$ cat config.mk
export PLATFORM = asap7
export DESIGN_NAME = switch_event_ctrl
export DESIGN_NICKNAME = d
export VERILOG_FILES = /design/src/rtl/switch_event_ctrl.sv
export SDC_FILE = /design/constraint.sdc
export NUM_CORES = 1
export LEC_CHECK = 0
export ABC_AREA = 1
export BUFFER_PORTS_ARGS = -buffer_cell BUFx2_ASAP7_75t_R
export CORE_MARGIN = 1
export CORE_UTILIZATION = 28
export CORNER = BC
export CTS_CLUSTER_DIAMETER = 30
export CTS_CLUSTER_SIZE = 24
export DETAILED_ROUTE_END_ITERATION = 8
export SETUP_SLACK_MARGIN = 50.0
export SKIP_LAST_GASP = 1
export SYNTH_ARGS = -nofsm -noshare
export SYNTH_HDL_FRONTEND = slang
export SYNTH_SLANG_ARGS = --single-unit
$ cat constraint.sdc
# times in ps, capacitances in fF
create_clock -name SEC_CLK50MHZ -period 310 [get_ports SEC_CLK50MHZ]
set_input_delay 62 -clock SEC_CLK50MHZ [delete_from_list [all_inputs] [get_ports SEC_CLK50MHZ]]
set_output_delay 62 -clock SEC_CLK50MHZ [all_outputs]
set_load 5 [all_outputs]
$ cat src/rtl/switch_event_ctrl.sv
// One-shot switch-majority event controller: sync + debounce the button, sample switches once per press,
// pulse event/reject on popcount vs THRESH. Define SEC_EVENT_COUNTER_EN for a saturating event counter.
module switch_event_ctrl #(
    parameter int SW_W     = 10,
    parameter int THRESH   = 3,
    parameter int DEB_CYC  = 16,
    parameter int HOLD_CYC = 8,
    parameter int CNT_W    = 8
) (
    input  logic                      SEC_CLK50MHZ,
    input  logic                      SEC_rst_n,
    input  logic [SW_W-1:0]           SEC_sw,
    input  logic                      SEC_btn,
    input  logic                      SEC_en,
    output logic                      SEC_event,
    output logic                      SEC_reject,
    output logic [$clog2(SW_W+1)-1:0] SEC_popcnt,
    output logic                      SEC_busy
`ifdef SEC_EVENT_COUNTER_EN
    ,output logic [CNT_W-1:0]         SEC_event_cnt
`endif
);
    localparam int PCW  = $clog2(SW_W + 1);
    localparam int TMAX = (DEB_CYC > HOLD_CYC) ? DEB_CYC : HOLD_CYC;
    localparam int TW   = $clog2(TMAX + 1);
    localparam logic [TW-1:0] DEB_LAST  = TW'(DEB_CYC - 1);
    localparam logic [TW-1:0] HOLD_LAST = TW'(HOLD_CYC - 1);
    localparam logic [31:0]   THR       = THRESH;

    typedef enum logic [2:0] {IDLE, DEBOUNCE, EVAL, HOLDOFF, WAIT_REL} state_t;

    state_t          state, state_nx;
    logic [TW-1:0]   cnt, cnt_nx;
    logic            btn_m, btn_s, btn_d;
    logic [SW_W-1:0] sw_m, sw_s;
    logic [1:0]      settle;
    logic            armed;
    logic            rise, latch, hit;
    logic [PCW-1:0]  pc;

    // Synchronisers plus an arm flag: after reset the synced button must be
    // seen low once, so a button held through reset cannot fire a press.
    always_ff @(posedge SEC_CLK50MHZ or negedge SEC_rst_n) begin
        if (!SEC_rst_n) begin
            btn_m  <= 1'b0;
            btn_s  <= 1'b0;
            btn_d  <= 1'b0;
            sw_m   <= '0;
            sw_s   <= '0;
            settle <= 2'd0;
            armed  <= 1'b0;
        end else begin
            btn_m <= SEC_btn;
            btn_s <= btn_m;
            btn_d <= btn_s;
            sw_m  <= SEC_sw;
            sw_s  <= sw_m;
            if (settle != 2'd2) settle <= settle + 2'd1;
            if (settle == 2'd2 && !btn_s) armed <= 1'b1;
        end
    end

    assign rise = btn_s & ~btn_d;

    always_comb begin
        pc = '0;
        for (int i = 0; i < SW_W; i++) pc = pc + PCW'(sw_s[i]);
    end

    assign hit = (32'(pc) >= THR);

    always_comb begin
        state_nx = state;
        cnt_nx   = cnt;
        latch    = 1'b0;
        case (state)
            IDLE: begin
                if (rise && SEC_en && armed) begin
                    state_nx = DEBOUNCE;
                    cnt_nx   = '0;
                end
            end
            DEBOUNCE: begin
                if (!btn_s || !SEC_en)  state_nx = IDLE;
                else if (cnt == DEB_LAST) state_nx = EVAL;
                else                    cnt_nx   = cnt + TW'(1);
            end
            EVAL: begin
                latch    = 1'b1;
                state_nx = HOLDOFF;
                cnt_nx   = '0;
            end
            HOLDOFF: begin
                // A released button skips WAIT_REL entirely.
                if (cnt == HOLD_LAST) state_nx = btn_s ? WAIT_REL : IDLE;
                else                  cnt_nx   = cnt + TW'(1);
            end
            WAIT_REL: begin
                if (!btn_s) state_nx = IDLE;
            end
            default: state_nx = IDLE;
        endcase
    end

    always_ff @(posedge SEC_CLK50MHZ or negedge SEC_rst_n) begin
        if (!SEC_rst_n) begin
            state      <= IDLE;
            cnt        <= '0;
            SEC_event  <= 1'b0;
            SEC_reject <= 1'b0;
            SEC_popcnt <= '0;
        end else begin
            state      <= state_nx;
            cnt        <= cnt_nx;
            SEC_event  <= latch & hit;
            SEC_reject <= latch & ~hit;
            if (latch) SEC_popcnt <= pc;
        end
    end

    assign SEC_busy = (state != IDLE);

`ifdef SEC_EVENT_COUNTER_EN
    always_ff @(posedge SEC_CLK50MHZ or negedge SEC_rst_n) begin
        if (!SEC_rst_n)
            SEC_event_cnt <= '0;
        else if (latch && hit && SEC_event_cnt != {CNT_W{1'b1}})
            SEC_event_cnt <= SEC_event_cnt + CNT_W'(1);
    end
`endif

endmodule
# Word level (Yosys, flattened, before mapping)
# Cells that the tools add are included.
dict set report word_totals {
  latchBits 0
  n_memories 0
  output_inout_bits 7
  ff_bits 40
  ramBits 0
  romBits 0
  wordCells 68
  in_bits 14
}
dict set report classes {
  div_mod_pow 0
  muxes 13
  magnitude_cmp 1
  shift 0
  n_reduce_logical 11
  eq_ne 15
  bitwise_logic 5
  n_addsub 11
  multipliers 0
}
# operator count
set ops {}
lappend ops {{4-bit by 1-bit adder with 4-bit output} 6}
lappend ops {{5-bit 2-to-1 mux} 4}
lappend ops {{5-bit case mux with 4 select lines} 1}
lappend ops {{3-bit 2-to-1 mux} 6}
lappend ops {{3-bit case mux with 5 select lines} 1}
lappend ops {{2-bit inequality test (second input constant)} 7}
lappend ops {{3-bit by 2-bit equality test with 1-bit output (second input constant)} 2}
lappend ops {{5-bit by 1-bit adder with 5-bit output (second input constant)} 1}
lappend ops {{5-bit by 3-bit equality test with 1-bit output (second input constant)} 1}
lappend ops {{5-bit by 4-bit equality test with 1-bit output (second input constant)} 1}
lappend ops {{5-bit AND reduction} 1}
lappend ops {{3-bit by 1-bit adder with 4-bit output} 1}
lappend ops {{4-bit by 2-bit >= comparator with 1-bit output (second input constant)} 1}
lappend ops {{4-bit AND reduction} 1}
lappend ops {{4-bit nonzero test} 1}
lappend ops {{2-bit by 1-bit adder with 3-bit output} 1}
lappend ops {{1-bit bitwise AND} 3}
lappend ops {{3-bit by 1-bit equality test with 1-bit output (second input constant)} 1}
lappend ops {{3-bit equality test (second input constant)} 1}
lappend ops {{1-bit logical AND} 3}
lappend ops {{3-bit zero test} 1}
lappend ops {{3-bit inequality test (second input constant)} 1}
lappend ops {{3-bit nonzero test} 1}
lappend ops {{1-bit by 1-bit adder with 2-bit output} 1}
lappend ops {{6 further kinds} 8}

# Longest topological paths before layout
# Gate-level depths: netlist of run 1.
dict set report logic_depth {
  depth_word 12
  depth_mapped 11
  depth_no_buf 11
}

# Least setup slack after synthesis of run 1
# No wires, ideal clock.
dict set report synth_path {
  path_type {register to register}
  startpoint {register sw_s[1]}
  endpoint {register SEC_reject}
  synth_period_minus_slack_ps 302.6
  setup_time_ps 14.9
  stages_incl_launch_ff 12
  t_required_ps 295.1
  path_buffers 0
  t_arrival_ps 287.7
  setup_slack_ps 7.4
  cell_sequence {DFFASRHQNx1 -> INVx1 -> FAx1 -> FAx1 -> INVx1 -> FAx1 -> NAND2x1 -> FAx1 -> INVx1 -> NAND2x1 -> AO21x1 -> NOR2x1}
}
dict set report synth_via {
  elab_chain_len 12
}
# element line
set synth_rtl {}
lappend synth_rtl {{start: declaration} 35} ;# logic [SW_W-1:0] sw_m, sw_s;
lappend synth_rtl {{start signal: assignment} 57} ;# sw_s <= sw_m;
lappend synth_rtl {{1-bit by 1-bit adder with 2-bit output} 67} ;# for (int i = 0; i < SW_W; i++) pc = pc + PCW'(sw_s[i]);
lappend synth_rtl {{2-bit by 1-bit adder with 3-bit output} 67}
lappend synth_rtl {{3-bit by 1-bit adder with 4-bit output} 67}
lappend synth_rtl {{4-bit by 1-bit adder with 4-bit output (6 in a row)} 67}
lappend synth_rtl {{4-bit by 2-bit >= comparator with 1-bit output} 70} ;# assign hit = (32'(pc) >= THR);
lappend synth_rtl {{1-bit inverter} 116} ;# SEC_reject <= latch & ~hit;
lappend synth_rtl {{1-bit bitwise AND} 116}
lappend synth_rtl {{end signal: assignment} 116}
lappend synth_rtl {{end: declaration} 16} ;# output logic SEC_reject,
# Every way passes these cells.
# A chain may end at the register's enable or synchronous reset.

# Worst setup path after layout of run 1
dict set report layout_path {
  startpoint {register sw_s[1]}
  endpoint {register SEC_event}
}
dict set report layout_via {
  elab_chain_len 11
}
# element line
set layout_rtl {}
lappend layout_rtl {{1-bit by 1-bit adder with 2-bit output} 67}
lappend layout_rtl {{2-bit by 1-bit adder with 3-bit output} 67}
lappend layout_rtl {{3-bit by 1-bit adder with 4-bit output} 67}
lappend layout_rtl {{4-bit by 1-bit adder with 4-bit output (6 in a row)} 67}
lappend layout_rtl {{4-bit by 2-bit >= comparator with 1-bit output} 70}
lappend layout_rtl {{1-bit bitwise AND} 115} ;# SEC_event <= latch & hit;
lappend layout_rtl {{end signal: assignment} 115}
lappend layout_rtl {{end: declaration} 15} ;# output logic SEC_event,
# Every way passes these cells.

==> results of run 1 <==
## stage by stage
step,util,instance area (sq um)
floorplan,-,29.1
global placement,0.343,32.7
detailed placement,0.343,32.7
CTS,0.350,33.5
global route,0.352,33.6
finish,0.352,33.6
## placed cells by master (no fill, tap or decap), types with 5 or more instances in the layout
master / instances
AND2x2: 5
AND3x1: 5
BUFx2: 25
DFFASRHQNx1: 40
FAx1: 6
INVx1: 41
NAND2x1: 11
NAND2x2: 10
NAND3x1: 8
NOR2x1: 9
OAI21x1: 11
TIEHIx1: 40
## logic make-up (layout without fill, tap and decap cells)
family	after synthesis	after routing
flops	40	40
simple gates	54	54
fa+ha+maj	6	6
compound gates	20	20
other cells	1	40
buf+inv	44	75
xor+xnor	3	3
## registers in the layout, indices dropped and copies added, names as in the netlist
| register | cells |
|---|---|
| cnt | 5 |
| armed | 1 |
| SEC_reject | 1 |
| btn_d | 1 |
| SEC_popcnt | 4 |
| state | 3 |
| sw_m | 10 |
| SEC_event | 1 |
| btn_m | 1 |
| settle | 2 |
| btn_s | 1 |
| sw_s | 10 |
## worst register-to-register path: stages (launching register included)
cell and delay, ps:
DFFASRHQNx1 44, INVx1 11, FAx1 42, FAx1 46
INVx1 16, FAx1 35, BUFx3 19, NAND2x2 7
FAx1 15, INVx1 14, NAND2x1 12, AO21x1 17
AND2x2 15
## worst min path at each step
stage | from | to | cells after the start
2_1_floorplan | btn_m | btn_s | 1
3_3_place_gp | sw_m[0] | sw_s[0] | 1
3_5_place_dp | sw_m[8] | sw_s[8] | 1
4_1_cts | SEC_btn | btn_m | 1
5_1_grt | SEC_sw[4] | sw_m[4] | 1
6_report | SEC_sw[4] | sw_m[4] | 1
## per-layer routing
| layer | wire length, um | GRT usage | up-vias |
|---|---|---|---|
| M7 | 0 | 0 | - |
| M4 | 22 | 0.0136 | 13 |
| M2 | 151 | 0.0777 | 818 |
| M3 | 169 | 0.0649 | 43 |
| M1 | - | - | 579 |
| M5 | 18 | 0.0150 | 0 |
| M6 | 0 | 0 | 0 |
## timing repair
action	in CTS	in global routing
gates resized for setup	0	1
endpoints found under the setup margin	6	6
endpoints found under the hold margin	0	0
setup buffers	1	1
pin swaps	3	5
## power breakdown
group          total [mW]  switching, mW  internal (mW)
logic               0.254          0.159         0.0944
clock network       0.101         0.0721         0.0290
registers           0.207         0.0241          0.183
total               0.562          0.256          0.306
## area by class of cell
cell class | instances | share of cell area
sequential | 40 | 0.451
clock buffer | 5 | 0.0108
tap | 72 | 0.0625
tie | 40 | 0.0521
clock inverter | 3 | 0.00781
multi-input combinational | 83 | 0.303
inverter | 44 | 0.0616
timing repair buffer | 23 | 0.0512
==> flow_summary.toml, run 1 <==
[status]
status = "completed"

[critical_path]
worst_ep_required_time_ps = 338
crit_start = "sw_s[1]"
r2r_setup_slack_ps = 5
critical_path.endpoint = "SEC_event"
cp_top_family = "adder cells"
worstReg2RegEnd = "SEC_event"
r2r_start = "sw_s[1]"
cpMostUsedCell = "FAx1"
worstPathCellList = "INVx1, FAx1, FAx1, INVx1, FAx1, BUFx3, NAND2x2, FAx1, INVx1, NAND2x1, AO21x1, AND2x2"
crit_slowest_cell = "FAx1"
arrival_ps = 333
crit_type = "register to register"
worstSetupStartpointType = "register"
worstPathMaxFanout = 2
cp.buffers_inverters = 4
worstSetupEndpointType = "register"
r2r_cells = 12
cp.depth = 12
slowest_delay_ps = 46

[floorplanning]
io_pins = 21
initial_core_util = 0.287
die_area_sq_um = 141
fp.dieH_um = 11.9
rows = 36
die_w_um = 11.9
core_area_sq_um = 95.5

[placement]
finalWeightedCongestion = 0.497
dp_cells = 300
dpl_worst_slack_ps = 6.22
hpwl_um = 277
io_buffer_count = 20

[timing]
timing.hold.ws_ps = 16.0
setup_violations = 0
tns_ps = 0
finalClockSkew_ps = 3.92
hold_viol = 0
slew_headroom = 0.601
finalCriticalPeriod_ps = 305
finalMaxSlewViolations = 0
grt_setup_unrepaired = "true"
fmax_mhz = 3280
fin_crit_sh = 0.984
worstMarginPinSlew_ps = 128
fin_ws_ps = 5.01

[clock_tree]
cts_hold_buf = 0
clkTransAtPathRegs_ps = 31
cts_tree = "built"
cts_root_buf = "BUFx2"
clock-sinks = 40
h-tree-depth = 2
cts_buffer_depth = 2
clk_latency_ps = 41
numCtsBuffers = 5

[layout]
layout-drive-gt1-share = 0.244
final_nets = 257
fillers = 460
fin_cells = 310
multi_input_area_sq_um = 10.2
diodes = 0
seqCellArea_sq_um = 15.2
area_growth_pct = 22.7

[synth]
syn-cell-area_sq_um = 27.4
synth_comb_area_leader = "simple AND/OR/NAND/NOR gates"
yosysMostFrequentCell = "INVx1"
async_flop_share = 1.00
synth-simple-area-share = 0.226
synth_area_leaders = "DFFASRHQNx1, INVx1, NAND2x2"
syn_inst = 168
synth_xor_xnor_area_share = 0.0176
synth_compound_area_frac = 0.0809
ys_types = 23
synthFlopType = "DFFASRHQNx1"
yosysSeqAreaShare = 0.553
yosys_register_bits = 40
synth-adder-area-share = 0.0447
synth_top_cell_by_area = "DFFASRHQNx1"
yosysTopAreaCellShare = 0.553
syn_avg_cell_area_sq_um = 0.163
yosys_warnings = 1
synthTopCellsByCount = "INVx1, DFFASRHQNx1, NAND2x1, OAI21x1"

[global_route]
overflow = 0
grt_pass1_wl_um = 623
grt_use_total = 0.0346
grt_max_degree = 41
grt_pass1_vias = 1462

[min_path]
hp-class = "primary input to register"

[pwr]
peakVddDrop_mv = 3.25
total_power_mw = 0.562
cellLeakagePower_nw = 14.4
p_per_area_mw_per_mm2 = 16700

[routing]
drt-pass1-iter-count = 3
drt-initial-drc-count = 30
routedWlPerCell_um = 1.16
drt-total-wl_um = 360
avgViaCountPerCell = 4.69
via_count = 1453
ant_nets = 0
remaining_drc_errors = 0

[flow_run]
cap_violations = 0
Note: power is estimated with default switching activity, not from simulation.
==> run 2: changes to the inputs <==
--- a/config.mk
+++ b/config.mk
@@ -5,7 +5,7 @@
 export SDC_FILE = /design/constraint.sdc
 export NUM_CORES = 1
 export LEC_CHECK = 0
-export ABC_AREA = 1
+export ABC_AREA = 0
 export BUFFER_PORTS_ARGS = -buffer_cell BUFx2_ASAP7_75t_R
 export CORE_MARGIN = 1
 export CORE_UTILIZATION = 28
==> run 2 against run 1 <==
  * The run now ends with setup timing unresolved
  * Critical path depth is 3 lower
  * Via count is 2.8% lower
  * First-iteration DRC count is 63% higher
  * Flip-flop and latch count stayed put
  * Sequential share of layout area is 4.5 points higher
  * Clock power is 13% higher
  * Largest cell class unchanged
  * Worst setup slack worse by 7.8 ps
  * Cell area is 9.2% lower
==> flow_summary.toml, run 2 <==
[status]
status = "finished with violations"
violations = "setup timing"

[placement]
dpl-instance-area_sq_um = 29.7
dp_cells = 276
hpwl_um = 249
dpl_worst_slack_ps = -9.11
finalWeightedCongestion = 0.533
io_buffer_count = 20

[synth]
synthTopCellsByCount = "INVx1, DFFASRHQNx1, AO21x1, NAND2x1"
yosysMostFrequentCell = "INVx1"
synth_area_leaders = "DFFASRHQNx1, INVx1, FAx1"
yosysTopAreaCellShare = 0.619
synth_top_cell_by_area = "DFFASRHQNx1"
syn_avg_cell_area_sq_um = 0.164
async_flop_share = 1.00
synthFlopType = "DFFASRHQNx1"
yosys_warnings = 1
syn_inst = 149
yosys_register_bits = 40
ys_types = 25
syn-cell-area_sq_um = 24.5
yosysSeqAreaShare = 0.619

[timing]
finalCriticalPeriod_ps = 313
fin_ws_ps = -2.82
worstMarginPinSlew_ps = 127
finalClockSkew_ps = 3.82
grt_setup_unrepaired = "true"
fmax_mhz = 3200
setup_violations = 2
finalMaxSlewViolations = 0
hold_viol = 0
slew_headroom = 0.604
fin_crit_sh = 1.01

[pwr]
total_power_mw = 0.432
peakVddDrop_mv = 3.78
cellLeakagePower_nw = 13.0
p_per_area_mw_per_mm2 = 14100

[min_path]
hp-class = "primary input to register"

[critical_path]
arrival_ps = 340
slowest_delay_ps = 70
worstSetupStartpointType = "register"
worstSetupEndpointType = "register"
crit_slowest_cell = "FAx1"
worstPathCellList = "INVx1, FAx1, FAx1, FAx1, FAx1, INVx1, OA211x2, INVx1, AND2x2"
cpMostUsedCell = "FAx1"
worst_ep_required_time_ps = 337
worstPathMaxFanout = 2
crit_type = "register to register"

[routing]
via_count = 1413
drt-total-wl_um = 328
avgViaCountPerCell = 4.96
drt-pass1-iter-count = 2
drt-initial-drc-count = 49
remaining_drc_errors = 0
ant_nets = 0
routedWlPerCell_um = 1.15

[floorplanning]
rows = 34
io_pins = 21
initial_core_util = 0.287
core_area_sq_um = 85.3
die_area_sq_um = 129
die_w_um = 11.4
fp.dieH_um = 11.4

[global_route]
grt_use_total = 0.0352
grt_pass1_vias = 1393
grt_max_degree = 41
overflow = 0
grt_pass1_wl_um = 579

[clock_tree]
clock-sinks = 40
clk_latency_ps = 40
numCtsBuffers = 5
cts_tree = "built"
clkTransAtPathRegs_ps = 28
cts_root_buf = "BUFx2"
cts_buffer_depth = 2
cts_hold_buf = 0
h-tree-depth = 2

[layout]
area_growth_pct = 24.6
final_nets = 236
mostFrequentLayoutCells = "DFFASRHQNx1, TIEHIx1, INVx1"
layout-drive-gt1-share = 0.253
final_cell_area_sq_um = 30.5
final_util = 0.358
fin_cells = 285
diodes = 0
largestRegisters = "sw_m x10, sw_s x10, cnt x5"

[flow_run]
cap_violations = 0
## run 2: changes by cell type after synthesis, moves of 3 or more
cell     before  now
OAI21x1      11    1
NAND2x2       9    1
NAND3x1       8    0
NOR2x1        9    3
OA211x2       0    6
NAND2x1      12    7
OR3x1         0    5
AO21x1        4    8
NOR2x2        4    0
AND4x1        0    3
AOI21x1       3    0
OA21x2        1    4
## run 2: power by group
| part | internal, mW | switching (mW) | total [mW] |
|---|---|---|---|
| clock network | 0.0477 | 0.0667 | 0.114 |
| logic | 0.0679 | 0.0764 | 0.144 |
| registers | 0.158 | 0.0150 | 0.173 |
## run 2: area by class of cell
| class | instances | area (sq um) |
|---|---|---|
| Timing Repair Buffer | 23 | 1.72 |
| Multi-Input combinational cell | 65 | 7.35 |
| Tie cell | 40 | 1.75 |
| Inverter | 41 | 1.81 |
| Clock inverter | 2 | 0.160 |
| Tap cell | 68 | 1.98 |
| Sequential cell | 40 | 15.2 |
| Clock buffer | 6 | 0.598 |
| Fill cell | 438 | 54.7 |
## run 2: final timing paths
path / startpoint / endpoint / slack [ps] / cells after the start
worst min register to register: sw_m[6] / sw_s[6] / 28 / 1
worst max register to register: sw_s[1] / SEC_event / -3 / 9
min in group asynchronous: SEC_rst_n / settle[0] / 42 / 1
worst min-delay path: SEC_sw[1] / sw_m[1] / 18 / 1
max in group asynchronous: SEC_rst_n / sw_s[1] / 241 / 1
worst max-delay path: sw_s[1] / SEC_event / -3 / 9
## run 2: timing repair
| action | 4_1_cts | 5_1_grt |
|---|---|---|
| pin swaps | 3 | 1 |
| setup endpoints to repair | 6 | 6 |
| gates resized for setup | 1 | 0 |
| setup buffers | 1 | 0 |
## run 2: per-stage QoR
| step | setup TNS, ps | hold slack [ps] |
|---|---|---|
| global placement | 0 | 31.1 |
| global route | -55.1 | 15.0 |
| finish | -3.87 | 18.1 |
| CTS | -8.21 | 17.0 |
| detailed placement | -15.2 | 31.1 |
| floorplan | 0 | 30.8 |
## run 2: cells by family after synthesis
kind of cell | share of synthesized area
fa+ha+maj | 0.0500
xor+xnor | 0.0262
other cells | 0.00179
flops | 0.619
buf+inv | 0.0792
simple gates | 0.124
compound gates | 0.100
## run 2: worst max-delay path, delay by kind of cell, from the launching register on
kind,cells,cell delay [ps]
flops,1,42
simple gates,1,14
buf+inv,3,30
compound gates,1,30
fa+ha+maj,4,183
## run 2: metal layers
layer / track usage / vias up / wire, um
M5: 0.0132 / 0 / 11
M6: 0 / 0 / 0
M3: 0.0711 / 62 / 159
M4: 0.0176 / 11 / 26
M2: 0.0713 / 798 / 132
M7: 0 / - / 0
M1: - / 542 / -
==> run 3: changes to the inputs <==
--- a/config.mk
+++ b/config.mk
@@ -13,7 +13,6 @@
 export CTS_CLUSTER_DIAMETER = 30
 export CTS_CLUSTER_SIZE = 24
 export DETAILED_ROUTE_END_ITERATION = 8
-export SETUP_SLACK_MARGIN = 50.0
 export SKIP_LAST_GASP = 1
 export SYNTH_ARGS = -nofsm -noshare
 export SYNTH_HDL_FRONTEND = slang
==> run 3 against run 2 <==
  * The run still ends with setup timing unresolved
  * Clock power is 5% higher
  * Combinational power grew 3%
  * Core utilization rose by 0.38 points
  * Power grew 2.1%
  * Critical path type unchanged
  * Critical endpoint unchanged
==> flow_summary.toml, run 3 (synthesis results as in run 2) <==
[status]
status = "finished with violations"
violations = "setup timing"

[clock_tree]
h-tree-depth = 2
cts_hold_buf = 0
cts_tree = "built"
clk_latency_ps = 40
numCtsBuffers = 5
cts_resized = 0
cts_buffer_depth = 2
cts_root_buf = "BUFx2"
clock-sinks = 40
clkTransAtPathRegs_ps = 30

[critical_path]
r2r_setup_slack_ps = -2
worstPathMaxFanout = 2
worstReg2RegEnd = "SEC_event"
crit_type = "register to register"
worst_ep_required_time_ps = 339
worstSetupStartpointType = "register"
r2r_cells = 9
worstSetupEndpointType = "register"
r2r_start = "sw_s[1]"
arrival_ps = 340

[global_route]
grt_use_total = 0.0365
grt_pass1_wl_um = 601
grt_max_degree = 41
grt_pass1_vias = 1385
overflow = 0

[flow_run]
cap_violations = 0

[layout]
seqCellArea_sq_um = 15.2
mostFrequentLayoutCells = "INVx1, DFFASRHQNx1, TIEHIx1"
final_util = 0.362
layout_commonest_cell = "INVx1"
diodes = 0
layout-drive-gt1-share = 0.252
fin_cells = 286
final_nets = 237
fillers = 439
area_growth_pct = 26.0
final_cell_area_sq_um = 30.9
largestRegisters = "sw_m x10, sw_s x10, cnt x5"
multi_input_area_sq_um = 7.35

[routing]
remaining_drc_errors = 0
drt-total-wl_um = 329
routedWlPerCell_um = 1.15
drt-pass1-iter-count = 2
avgViaCountPerCell = 4.90
drt-initial-drc-count = 35
ant_nets = 0
via_count = 1400

[pwr]
p_per_area_mw_per_mm2 = 14300
swShare = 0.370
internal-power_mw = 0.278
p_comb_frac = 0.334
peakVddDrop_mv = 2.97
clock_power_share = 0.273
p_seq_frac = 0.393
cellLeakagePower_nw = 13.1
p_switching_mw = 0.163
total_power_mw = 0.441

[floorplanning]
initial_core_util = 0.287
die_w_um = 11.4
core_area_sq_um = 85.3
die_area_sq_um = 129
fp.dieH_um = 11.4
rows = 34
io_pins = 21

[min_path]
worstHoldStart = "SEC_sw[5]"
hp-class = "primary input to register"
hold_end = "sw_m[5]"
min_path_cells = 1

[placement]
dpl-instance-area_sq_um = 29.7
hpwl_um = 247
io_buffer_count = 20
dp_cells = 276
finalWeightedCongestion = 0.533

[timing]
slew_headroom = 0.609
finalClockSkew_ps = 3.56
hold_viol = 0
tns_ps = -1.81
finalCriticalPeriod_ps = 312
fmax_mhz = 3210
fin_crit_sh = 1.01
grt_setup_unrepaired = "true"
setup_violations = 2
worstMarginPinSlew_ps = 125
finalMaxSlewViolations = 0
fin_ws_ps = -1.61
## run 3: cell count changes in the layout (fill, tap and decap cells not counted), sizes merged
cell / before / now
BUF: 29 / 30
INV: 43 / 42
CKINVDC: 0 / 1
## run 3: area by class of cell
class,instances,share of cell area
clock buffer,6,0.0194
sequential,40,0.491
inverter,41,0.0581
multi-input combinational,65,0.238
tie,40,0.0567
timing repair buffer,24,0.0586
tap,68,0.0643
clock inverter,2,0.0132
## run 3: stage by stage
step / hold WS, ps / setup slack [ps]
2_1_floorplan: 30.8 / 6.60
3_3_place_gp: 30.9 / 1.15
3_5_place_dp: 31.3 / -5.75
4_1_cts: 15.6 / -4.85
5_1_grt: 14.5 / -17.9
6_report: 16.9 / -1.61
## run 3: power by group through the flow
| stage | registers [mW] | clock network, mW | logic, mW |
|---|---|---|---|
| finish | 0.173 | 0.120 | 0.148 |
| global route | 0.175 | 0.128 | 0.156 |
| CTS | 0.173 | 0.124 | 0.145 |
| detailed placement | 0.178 | 0 | 0.142 |
| global placement | 0.177 | 0 | 0.140 |
| floorplan | 0.176 | 0 | 0.116 |
## run 3: metal layers
layer / wire length, um / global-route usage / part of all wire / up-vias
M1: - / - / - / 544
M2: 136 / 0.0808 / 0.41 / 792
M3: 155 / 0.0682 / 0.47 / 51
M4: 24 / 0.0172 / 0.073 / 13
M5: 12 / 0.0142 / 0.036 / 0
M6: 0 / 0 / 0 / 0
M7: 0 / 0 / 0 / -
## run 3: how the worst max path moves through the flow
stage	start	endpoint	depth (start not counted)
global route	sw_s[1]	SEC_event	11
CTS	sw_s[1]	SEC_popcnt[2]	10
global placement	sw_s[0]	SEC_event	9
floorplan	sw_s[0]	SEC_event	11
detailed placement	sw_s[0]	SEC_event	9
finish	sw_s[1]	SEC_event	9
## run 3: worst max-delay path, cell delays in order (launching register included)
cell and delay [ps]:
DFFASRHQNx1 43, INVx1 12, FAx1 44, FAx1 32, FAx1 69, FAx1 36
INVx1 12, OA211x2 30, INVx1 6, AND2x2 14
## run 3: repair_timing
| item | in CTS | in global routing |
|---|---|---|
| setup buffers | 1 | 1 |
| pin swaps | 2 | 1 |
| endpoints found under the setup margin | 3 | 4 |
